**src/rtl/io_trap_ctrl.sv**
```systemverilog
// ---------------------------------------------------------------------------
// io_trap_ctrl
//
// I/O trap controller for the Z80 MegaMapper CPLD. Each Z80 I/O cycle is
// compared against NUM_WIN programmable base/mask windows. A hit is hidden
// from the system bus (iorq_sys_n stays high), logged into a capture FIFO,
// and a timed NMI is raised so the handler can read the log back through
// the mapper register port.
//
// Parameters
//   NUM_WIN     number of trap windows (1..4)
//   FIFO_DEPTH  capture entries, power of two (2..16)
//   NMI_WIDTH   nmi_n low time in clk cycles (1..15)
//
// Ports
//   clk, reset          system clock, asynchronous active-high reset
//   iorq_n/rd_n/wr_n/m1_n  Z80 bus strobes
//   addr[7:0]           I/O port address
//   data_in[7:0]        Z80 data bus (input side)
//   reg_sel             mapper register space decode (never trapped)
//   lo_addr[2:0]        register index
//   data_out[7:0]       register read data
//   data_oe             drive enable for data_out
//   iorq_sys_n          iorq_n gated by trap hit or reg_sel
//   nmi_n               trap NMI
//
// Build option
//   TRAP_CAPTURE_DATA_EN  when defined, write data is stored per entry and
//                         register 2 returns it; otherwise register 2
//                         always reads 0xFF.
// ---------------------------------------------------------------------------
module io_trap_ctrl #(
    parameter int NUM_WIN    = 2,
    parameter int FIFO_DEPTH = 4,
    parameter int NMI_WIDTH  = 4
) (
    input  logic       clk,
    input  logic       reset,
    input  logic       iorq_n,
    input  logic       rd_n,
    input  logic       wr_n,
    input  logic       m1_n,
    input  logic [7:0] addr,
    input  logic [7:0] data_in,
    input  logic       reg_sel,
    input  logic [2:0] lo_addr,
    output logic [7:0] data_out,
    output logic       data_oe,
    output logic       iorq_sys_n,
    output logic       nmi_n
);

    localparam int            PW         = $clog2(FIFO_DEPTH);
    localparam int            CW         = PW + 1;
    localparam int unsigned   NWU        = NUM_WIN;
    localparam int unsigned   DEPTHU     = FIFO_DEPTH;
    localparam logic [2:0]    NW3        = 3'(NUM_WIN);
    localparam logic [CW-1:0] FULL_CNT   = CW'(FIFO_DEPTH);
    localparam logic [3:0]    PULSE_LAST = 4'(NMI_WIDTH - 1);

    typedef enum logic [1:0] {
        S_IDLE  = 2'd0,
        S_PULSE = 2'd1,
        S_ARMED = 2'd2
    } nmi_state_t;

    // ---------------------------------------------------------------- bus decode
    logic io_cycle, io_cycle_q, start;
    logic reg_wr, reg_wr_q, reg_wr_start;

    assign io_cycle     = !iorq_n && m1_n && (!rd_n || !wr_n);
    assign start        = io_cycle && !io_cycle_q;
    assign reg_wr       = reg_sel && !iorq_n && !wr_n;
    assign reg_wr_start = reg_wr && !reg_wr_q;

    // ---------------------------------------------------------------- config regs
    logic [7:0]         base [NUM_WIN];
    logic [7:0]         mask [NUM_WIN];
    logic [NUM_WIN-1:0] enable;
    logic [1:0]         ptr;
    logic               overflow;

    // ---------------------------------------------------------------- window match
    logic       hit;
    logic [1:0] hit_win;

    // Ascending scan with a found flag so the lowest matching index wins.
    always_comb begin
        hit     = 1'b0;
        hit_win = '0;
        for (int unsigned i = 0; i < NWU; i++) begin
            if (!hit && enable[i] && (((addr ^ base[i]) & mask[i]) == 8'h00)) begin
                hit     = 1'b1;
                hit_win = 2'(i);
            end
        end
    end

    assign iorq_sys_n = iorq_n || reg_sel || (io_cycle && hit);

    // ---------------------------------------------------------------- capture FIFO
    logic [1:0]    fifo_win  [FIFO_DEPTH];
    logic          fifo_dir  [FIFO_DEPTH];
    logic [7:0]    fifo_addr [FIFO_DEPTH];
`ifdef TRAP_CAPTURE_DATA_EN
    logic [7:0]    fifo_data [FIFO_DEPTH];
`endif
    logic [PW-1:0] head_ptr, tail_ptr;
    logic [CW-1:0] count;
    logic          empty, full, capture, pop, push;

    assign empty   = (count == '0);
    assign full    = (count == FULL_CNT);
    assign capture = start && hit && !reg_sel;
    assign pop     = reg_wr_start && (lo_addr == 3'd3) && !empty;
    // A pop on the same edge frees the head slot, so a full FIFO still accepts.
    assign push    = capture && (!full || pop);

    always_ff @(posedge clk) begin
        if (push) begin
            fifo_win[tail_ptr]  <= hit_win;
            fifo_dir[tail_ptr]  <= !wr_n;
            fifo_addr[tail_ptr] <= addr;
`ifdef TRAP_CAPTURE_DATA_EN
            fifo_data[tail_ptr] <= !wr_n ? data_in : 8'hFF;
`endif
        end
    end

    always_ff @(posedge clk or posedge reset) begin
        if (reset) begin
            io_cycle_q <= 1'b0;
            reg_wr_q   <= 1'b0;
            head_ptr   <= '0;
            tail_ptr   <= '0;
            count      <= '0;
        end else begin
            io_cycle_q <= io_cycle;
            reg_wr_q   <= reg_wr;
            if (push) tail_ptr <= tail_ptr + PW'(1);
            if (pop)  head_ptr <= head_ptr + PW'(1);
            if (push && !pop)      count <= count + CW'(1);
            else if (pop && !push) count <= count - CW'(1);
        end
    end

    // ---------------------------------------------------------------- register writes
    always_ff @(posedge clk or posedge reset) begin
        if (reset) begin
            ptr      <= '0;
            enable   <= '0;
            overflow <= 1'b0;
            for (int unsigned i = 0; i < NWU; i++) begin
                base[i] <= '0;
                mask[i] <= '0;
            end
        end else begin
            if (capture && full && !pop)
                overflow <= 1'b1;
            else if (reg_wr_start && (lo_addr == 3'd0))
                overflow <= 1'b0;

            if (reg_wr_start) begin
                case (lo_addr)
                    3'd4: if ({1'b0, data_in[1:0]} < NW3) ptr <= data_in[1:0];
                    3'd5: for (int unsigned i = 0; i < NWU; i++)
                              if (ptr == 2'(i)) base[i] <= data_in;
                    3'd6: for (int unsigned i = 0; i < NWU; i++)
                              if (ptr == 2'(i)) mask[i] <= data_in;
                    3'd7: enable <= data_in[NUM_WIN-1:0];
                    default: ;
                endcase
            end
        end
    end

    // ---------------------------------------------------------------- register reads
    logic [7:0] sel_base, sel_mask;
    logic [1:0] head_win;
    logic       head_dir;
    logic [7:0] head_addr;
    logic [7:0] head_data;
    logic [7:0] rd_mux;

    always_comb begin
        sel_base = '0;
        sel_mask = '0;
        for (int unsigned i = 0; i < NWU; i++) begin
            if (ptr == 2'(i)) begin
                sel_base = base[i];
                sel_mask = mask[i];
            end
        end
    end

    // Head fields are forced to zero while the FIFO is empty.
    always_comb begin
        head_win  = '0;
        head_dir  = 1'b0;
        head_addr = '0;
        head_data = 8'hFF;
`ifdef TRAP_CAPTURE_DATA_EN
        head_data = '0;
`endif
        if (!empty) begin
            head_win  = fifo_win[head_ptr];
            head_dir  = fifo_dir[head_ptr];
            head_addr = fifo_addr[head_ptr];
`ifdef TRAP_CAPTURE_DATA_EN
            head_data = fifo_data[head_ptr];
`endif
        end
    end

    always_comb begin
        rd_mux = '0;
        case (lo_addr)
            3'd0: rd_mux = {!empty, overflow, head_dir, head_win, 3'b000};
            3'd1: rd_mux = head_addr;
            3'd2: rd_mux = head_data;
            3'd3: rd_mux = 8'(count);
            3'd4: rd_mux = {6'b0, ptr};
            3'd5: rd_mux = sel_base;
            3'd6: rd_mux = sel_mask;
            default: rd_mux = 8'(enable);
        endcase
    end

    assign data_out = rd_mux;
    assign data_oe  = reg_sel && !iorq_n && !rd_n;

    // ---------------------------------------------------------------- NMI FSM
    nmi_state_t state;
    logic [3:0] nmi_cnt;

    always_ff @(posedge clk or posedge reset) begin
        if (reset) begin
            state   <= S_IDLE;
            nmi_cnt <= '0;
            nmi_n   <= 1'b1;
        end else begin
            case (state)
                S_IDLE: begin
                    if (!empty) begin
                        state   <= S_PULSE;
                        nmi_n   <= 1'b0;
                        nmi_cnt <= PULSE_LAST;
                    end
                end
                S_PULSE: begin
                    if (nmi_cnt == '0) begin
                        state <= S_ARMED;
                        nmi_n <= 1'b1;
                    end else begin
                        nmi_cnt <= nmi_cnt - 4'd1;
                    end
                end
                S_ARMED: begin
                    if (empty) state <= S_IDLE;
                end
                default: begin
                    state <= S_IDLE;
                    nmi_n <= 1'b1;
                end
            endcase
        end
    end

    // Keeps the depth parameter referenced in builds where only PW is used.
    logic unused_depth;
    assign unused_depth = (DEPTHU == 0);

endmodule

```
**config.mk**
```make
export PLATFORM = asap7
export DESIGN_NAME = io_trap_ctrl
export DESIGN_NICKNAME = d
export VERILOG_FILES = /design/src/rtl/io_trap_ctrl.sv
export SDC_FILE = /design/constraint.sdc
export NUM_CORES = 1
export LEC_CHECK = 0
export BUFFER_PORTS_ARGS = -buffer_cell BUFx2_ASAP7_75t_R
export CAP_MARGIN = 40
export CORE_ASPECT_RATIO = 0.9
export CORE_UTILIZATION = 55
export CORNER = TC
export CTS_BUF_LIST = BUFx4_ASAP7_75t_R BUFx8_ASAP7_75t_R
export CTS_CLUSTER_SIZE = 28
export DETAILED_ROUTE_END_ITERATION = 8
export HOLD_SLACK_MARGIN = 3.0
export PLACE_DENSITY = 0.72
export SLEW_MARGIN = 20
export SYNTH_ARGS = -nofsm -noshare
export SYNTH_HDL_FRONTEND = slang
export SYNTH_SLANG_ARGS = --single-unit
```
**constraint.sdc**
```tcl
# times in ps, capacitances in fF
create_clock -name clk -period 760 [get_ports clk]
set_input_delay 114 -clock clk [delete_from_list [all_inputs] [get_ports clk]]
set_output_delay 114 -clock clk [all_outputs]
set_load 1 [all_outputs]
```
# == Word-level counts from Yosys, hierarchy flattened ==
# Memory sizes are Yosys's and may differ from the RTL's.
# Cells that the tools add are included.
# classes
mux,27
n_addsub,5
eq_ne,15
magnitude_cmp,1
n_reduce_logical,55
bitwise,5
# op_table
operator,n
8-bit one-hot mux with 7 select lines,1
8-bit two-way mux,5
3-bit AND reduction,8
1-bit logical AND,21
8-bit bitwise AND,2
8-bit zero test,2
8-bit bitwise XOR,2
3-bit equality test (second input constant),5
1-bit zero test,11
1-bit two-way mux,10
2-bit two-way mux,4
4-bit two-way mux,2
2-bit != test (second input constant),4
4-bit one-hot mux with 2 select lines,1
3-bit by 2-bit equality test with 1-bit output (second input constant),2
3-bit zero test,2
3-bit two-way mux,2
2-bit one-hot mux with 3 select lines,1
2-bit nonzero test,3
2-bit by 1-bit adder with 2-bit output (second input constant),2
2-bit by 1-bit equality test with 1-bit output (second input constant),2
2-bit zero test,2
4-bit zero test,1
1-bit logical OR,4
other kinds (9),9
# totals
output_inout_bits,11
in_bits,26
mem_bits_rw,40
elab_cells,126
memories,3
regBits,53
# mem_list
name,depth,width,rd,rd_clocked_by_memory_dff,wr,line_no,rtl
fifo_addr,4,8,1,0,1,104,logic [7:0] fifo_addr [FIFO_DEPTH];
fifo_dir,4,1,1,0,1,103,logic fifo_dir [FIFO_DEPTH];
fifo_win,4,1,1,0,1,102,logic [1:0] fifo_win [FIFO_DEPTH];

# == Logic depth before layout (Yosys ltp) ==
# depth
word_depth,16
depth_mapped,9
ltp_nobuf,6

# == Worst setup path after synthesis ==
# Ideal clock, no wire load.
# synth_timing
kind,input-to-output
start,input port lo_addr[1]
end,output port data_out[0]
cell_stages,6
path_buffers,1
arrival_time_ps,308.9
required_time_ps,646.0
setup_slack_ps,337.1
path_cell_list,BUFx2 > INVx1 > NOR2x1 > AND3x1 > OA211x2 > OR5x1
# synth_via
elab_chain_cells,2
word_cells_on_any_way,8
classes_between,6 x eq/ne; 1 x mux; 1 x reduce/logical
# synth_lines
element,line_no,rtl
start: declaration,46,"input logic [2:0] lo_addr,"
"3-bit equality test, or another cell as far along",217,case (lo_addr)
8-bit one-hot mux with 7 select lines (*),217,
end: declaration,47,"output logic [7:0] data_out,"
# Every way passes the cells marked *; elsewhere a longest branch is shown, timed or not.

# == Worst setup path in the final report ==
# layout_timing
start,register ptr[0]
end,output port data_out[0]
# layout_via
elab_chain_cells,4
word_cells_on_any_way,7
classes_between,1 x eq/ne; 5 x mux; 1 x reduce/logical
# layout_lines
element,line_no,rtl
start: declaration,80,logic [1:0] ptr;
start signal: assignment,165,"3'd4: if ({1'b0, data_in[1:0]} < NW3) ptr <= data_in[1:0];"
2-bit zero test,189,if (ptr == 2'(i)) begin
8-bit two-way mux (2 in series),189,
8-bit one-hot mux with 7 select lines (*),217,
# Marked as above.

==> impl_metrics.ini <==
[outcome]
status = finished, final reports clean

[yosys]
yosys_warnings = 1
syn_inst = 559
synth_area_leaders = DFFASRHQNx1 27%, DFFHQNx1 16%, OA21x2 10%
synthDominantAreaCellType = DFFASRHQNx1
syn_area_per_cell_um2 = 0.1336
synthesis.area_um2 = 74.71
synthTopCellsByCount = 76 x OA21x2, 73 x INVx1, 68 x NAND2x1, 53 x DFFASRHQNx1, 45 x AO21x1
yosysMostFrequentCell = OA21x2
synth-main-ff-cell = DFFASRHQNx1
synth.distinct_cells = 35
synth_top_area_share_pct = 26.89
ys_ff_latch = 93
ys_seq_area_share_pct = 42.51
synthArstFlopShare_pct = 56.99

[sta]
fin_setup_tns_ps = 0
drv_slew = 0
fin_skew_ps = 5.041
hold_violations = 0
fin_crit_sh_pct = 72.83
rsz0062_at_grt = no
fmax_mhz = 1807
finalCriticalPeriod_ps = 553.5
hold_slack_ps = 49.08
tightest_slew_ps = 185.9
relSlewSlack_pct = 41.90
setup_viol = 0

[power]
pwr_density_cell_nw_per_um2 = 4652
p_int_uw = 246.1
peakVddDrop_uv = 1381
pwr-share-seq_pct = 46.6
netSwitchingFraction_pct = 35.04
cellLeakagePower_nw = 69.17
combinationalPowerShare_pct = 32.3
pwr-share-clk_pct = 21.1
switchingPower_uw = 132.8

[critical_path]
critPathKind = flip-flop to output pin
cp-end-kind = output pin
critical_path.max_fanout = 22
startpoint_type = flip-flop
reg2reg_depth = 4
reg2reg_from = ptr[0]
r2r_end = mask[3]
cp-endpoint = data_out[0]
arrival_ps = 440
r2r_setup_slack_ps = 320
startpoint = ptr[0]
cp.required_ps = 646

[floorplanning]
die_x_um = 14.29
chipHeight_um = 13.06
die-area_um2 = 186.5
core_area_um2 = 132.4
rows = 40
start_util_pct = 56.43
io_pins = 37

[clock_tree]
tritoncts = done
cts_resized = 0
cts_buffers = 9
cts_max_path_buffers = 2
holdBufCountCts = 0
clk_pin_slew_worst_paths_ps = 27
htree_levels = 3
postCtsSetupBuffers = 0
clk_latency_ps = 67
cts_sinks = 93
root_buffer = BUFx4

[drt]
vias_per_cell = 7.166
wl_per_cell_um = 2.063
vias = 5124
dr_wl_m4_um = 155
m2Wirelength_um = 596
drc = 0
finalWirelength_um = 1475
ant_nets = 0
drtIter0Drc = 106
wl_m3_um = 699
drt_pass1_iterations = 4

[finish]
post_route_cells_drive_above_1_share_pct = 35.75
diodes = 0
area_delta_synth_final_pct = 9.055
final_cells = 715
fillers = 742
layout.nets = 656

[worst_hold_path]
min_path_type = primary input to asynchronous set/reset pin

[global_route]
overflow = 0
grt_max_degree = 54
grt_pass1_vias = 4670
grt_pass1_wl_um = 2354
grt_use_total_pct = 10.06

[flow_run]
cap_violations = 0

[placement]
dp_hpwl_um = 1105
gp_congestion = 0.5897
io_buffers = 36
dp.cells = 697
## flip-flops by register name, summed over array words and instances, names as in the netlist
signal      cells
fifo_addr      32
base           16
mask           16
fifo_dir        4
fifo_win        4
nmi_cnt         4
count           3
enable          2
head_ptr        2
ptr             2
state           2
tail_ptr        2
io_cycle_q      1
nmi_n           1
overflow        1
reg_wr_q        1
## power groups by stage
stage	clock network, mW	logic [mW]	registers [mW]
after CTS	0.0806	0.122	0.177
after detailed placement	0	0.121	0.182
after global placement	0	0.120	0.181
final	0.0799	0.123	0.177
after floorplan	0	0.116	0.171
after global routing	0.0845	0.129	0.178
## per-stage QoR
step | cell area [µm²] | util (%) | power, mW | setup slack [ps]
2_1_floorplan | 76.98 | - | 0.2871 | 337.1
3_3_place_gp | 79.27 | 59.88 | 0.3012 | 290.6
3_5_place_dp | 79.27 | 59.88 | 0.3030 | 284.8
4_1_cts | 80.83 | 61.06 | 0.3789 | 209.8
5_1_grt | 81.47 | 61.54 | 0.3921 | 188.5
6_report | 81.47 | 61.54 | 0.3790 | 206.5
## per-layer routing
metal	up-vias	global-route usage, %	share of wire [%]
M7	-	0	0
M6	0	0	0
M5	0	1.937	1.6
M4	30	3.532	11
M3	300	20.06	47
M2	2819	23.59	40
M1	1975	-	-
## how the worst min path moves through the flow
stage                        endpoint  slack [ps]  depth (start not counted)
final                        state[1]          49                          2
after global routing         count[1]          45                          2
after CTS                 fifo_win[1]          56                          1
after detailed placement  fifo_win[1]          56                          1
after global placement    fifo_win[1]          55                          1
after floorplan           fifo_dir[0]          54                          1
## cell families (layout without fill, tap and decap cells)
family	after synthesis	after routing	share of synthesized area, %
compound gates	193	193	27.13
xor+xnor	22	22	4.742
buf+inv	105	129	8.060
flops	93	93	42.51
other cells	1	53	0.05855
simple gates	145	145	17.51
## layout make-up
| type | count | area (µm²) | area share (%) |
|---|---|---|---|
| clock buffer | 10 | 1.094 | 1.342 |
| clock inverter | 6 | 0.4666 | 0.5727 |
| inverter | 74 | 3.266 | 4.009 |
| multi-input combinational | 360 | 36.89 | 45.28 |
| sequential | 93 | 31.76 | 38.98 |
| tap | 80 | 2.333 | 2.863 |
| tie | 53 | 2.318 | 2.845 |
| timing repair buffer | 39 | 3.353 | 4.116 |
## critical path, cell delays in order (launching register included)
cell	delay, ps
DFFASRHQNx1	131
INVx1	112
NAND2x1	17
OA211x2	40
OR5x1	45
BUFx2	22
## layout by cell type, fill, tap and decap left out, drive strengths merged
cell type  count
AND2          10
AND3          26
AND4           7
AO21          60
AO22           1
AO221          1
AO222          1
AO32           1
AOI21          9
BUF           49
DFFASRHQN     53
DFFHQN        40
INV           80
NAND2         68
NAND3          1
NOR2          14
OA21          76
OA211         33
OA22           4
OA222          2
OAI21          3
OAI22          2
OR2            4
OR3            6
OR4            7
OR5            2
TIEHI         53
XNOR2          7
XOR2          15
Note: power is estimated with default switching activity, not from simulation.
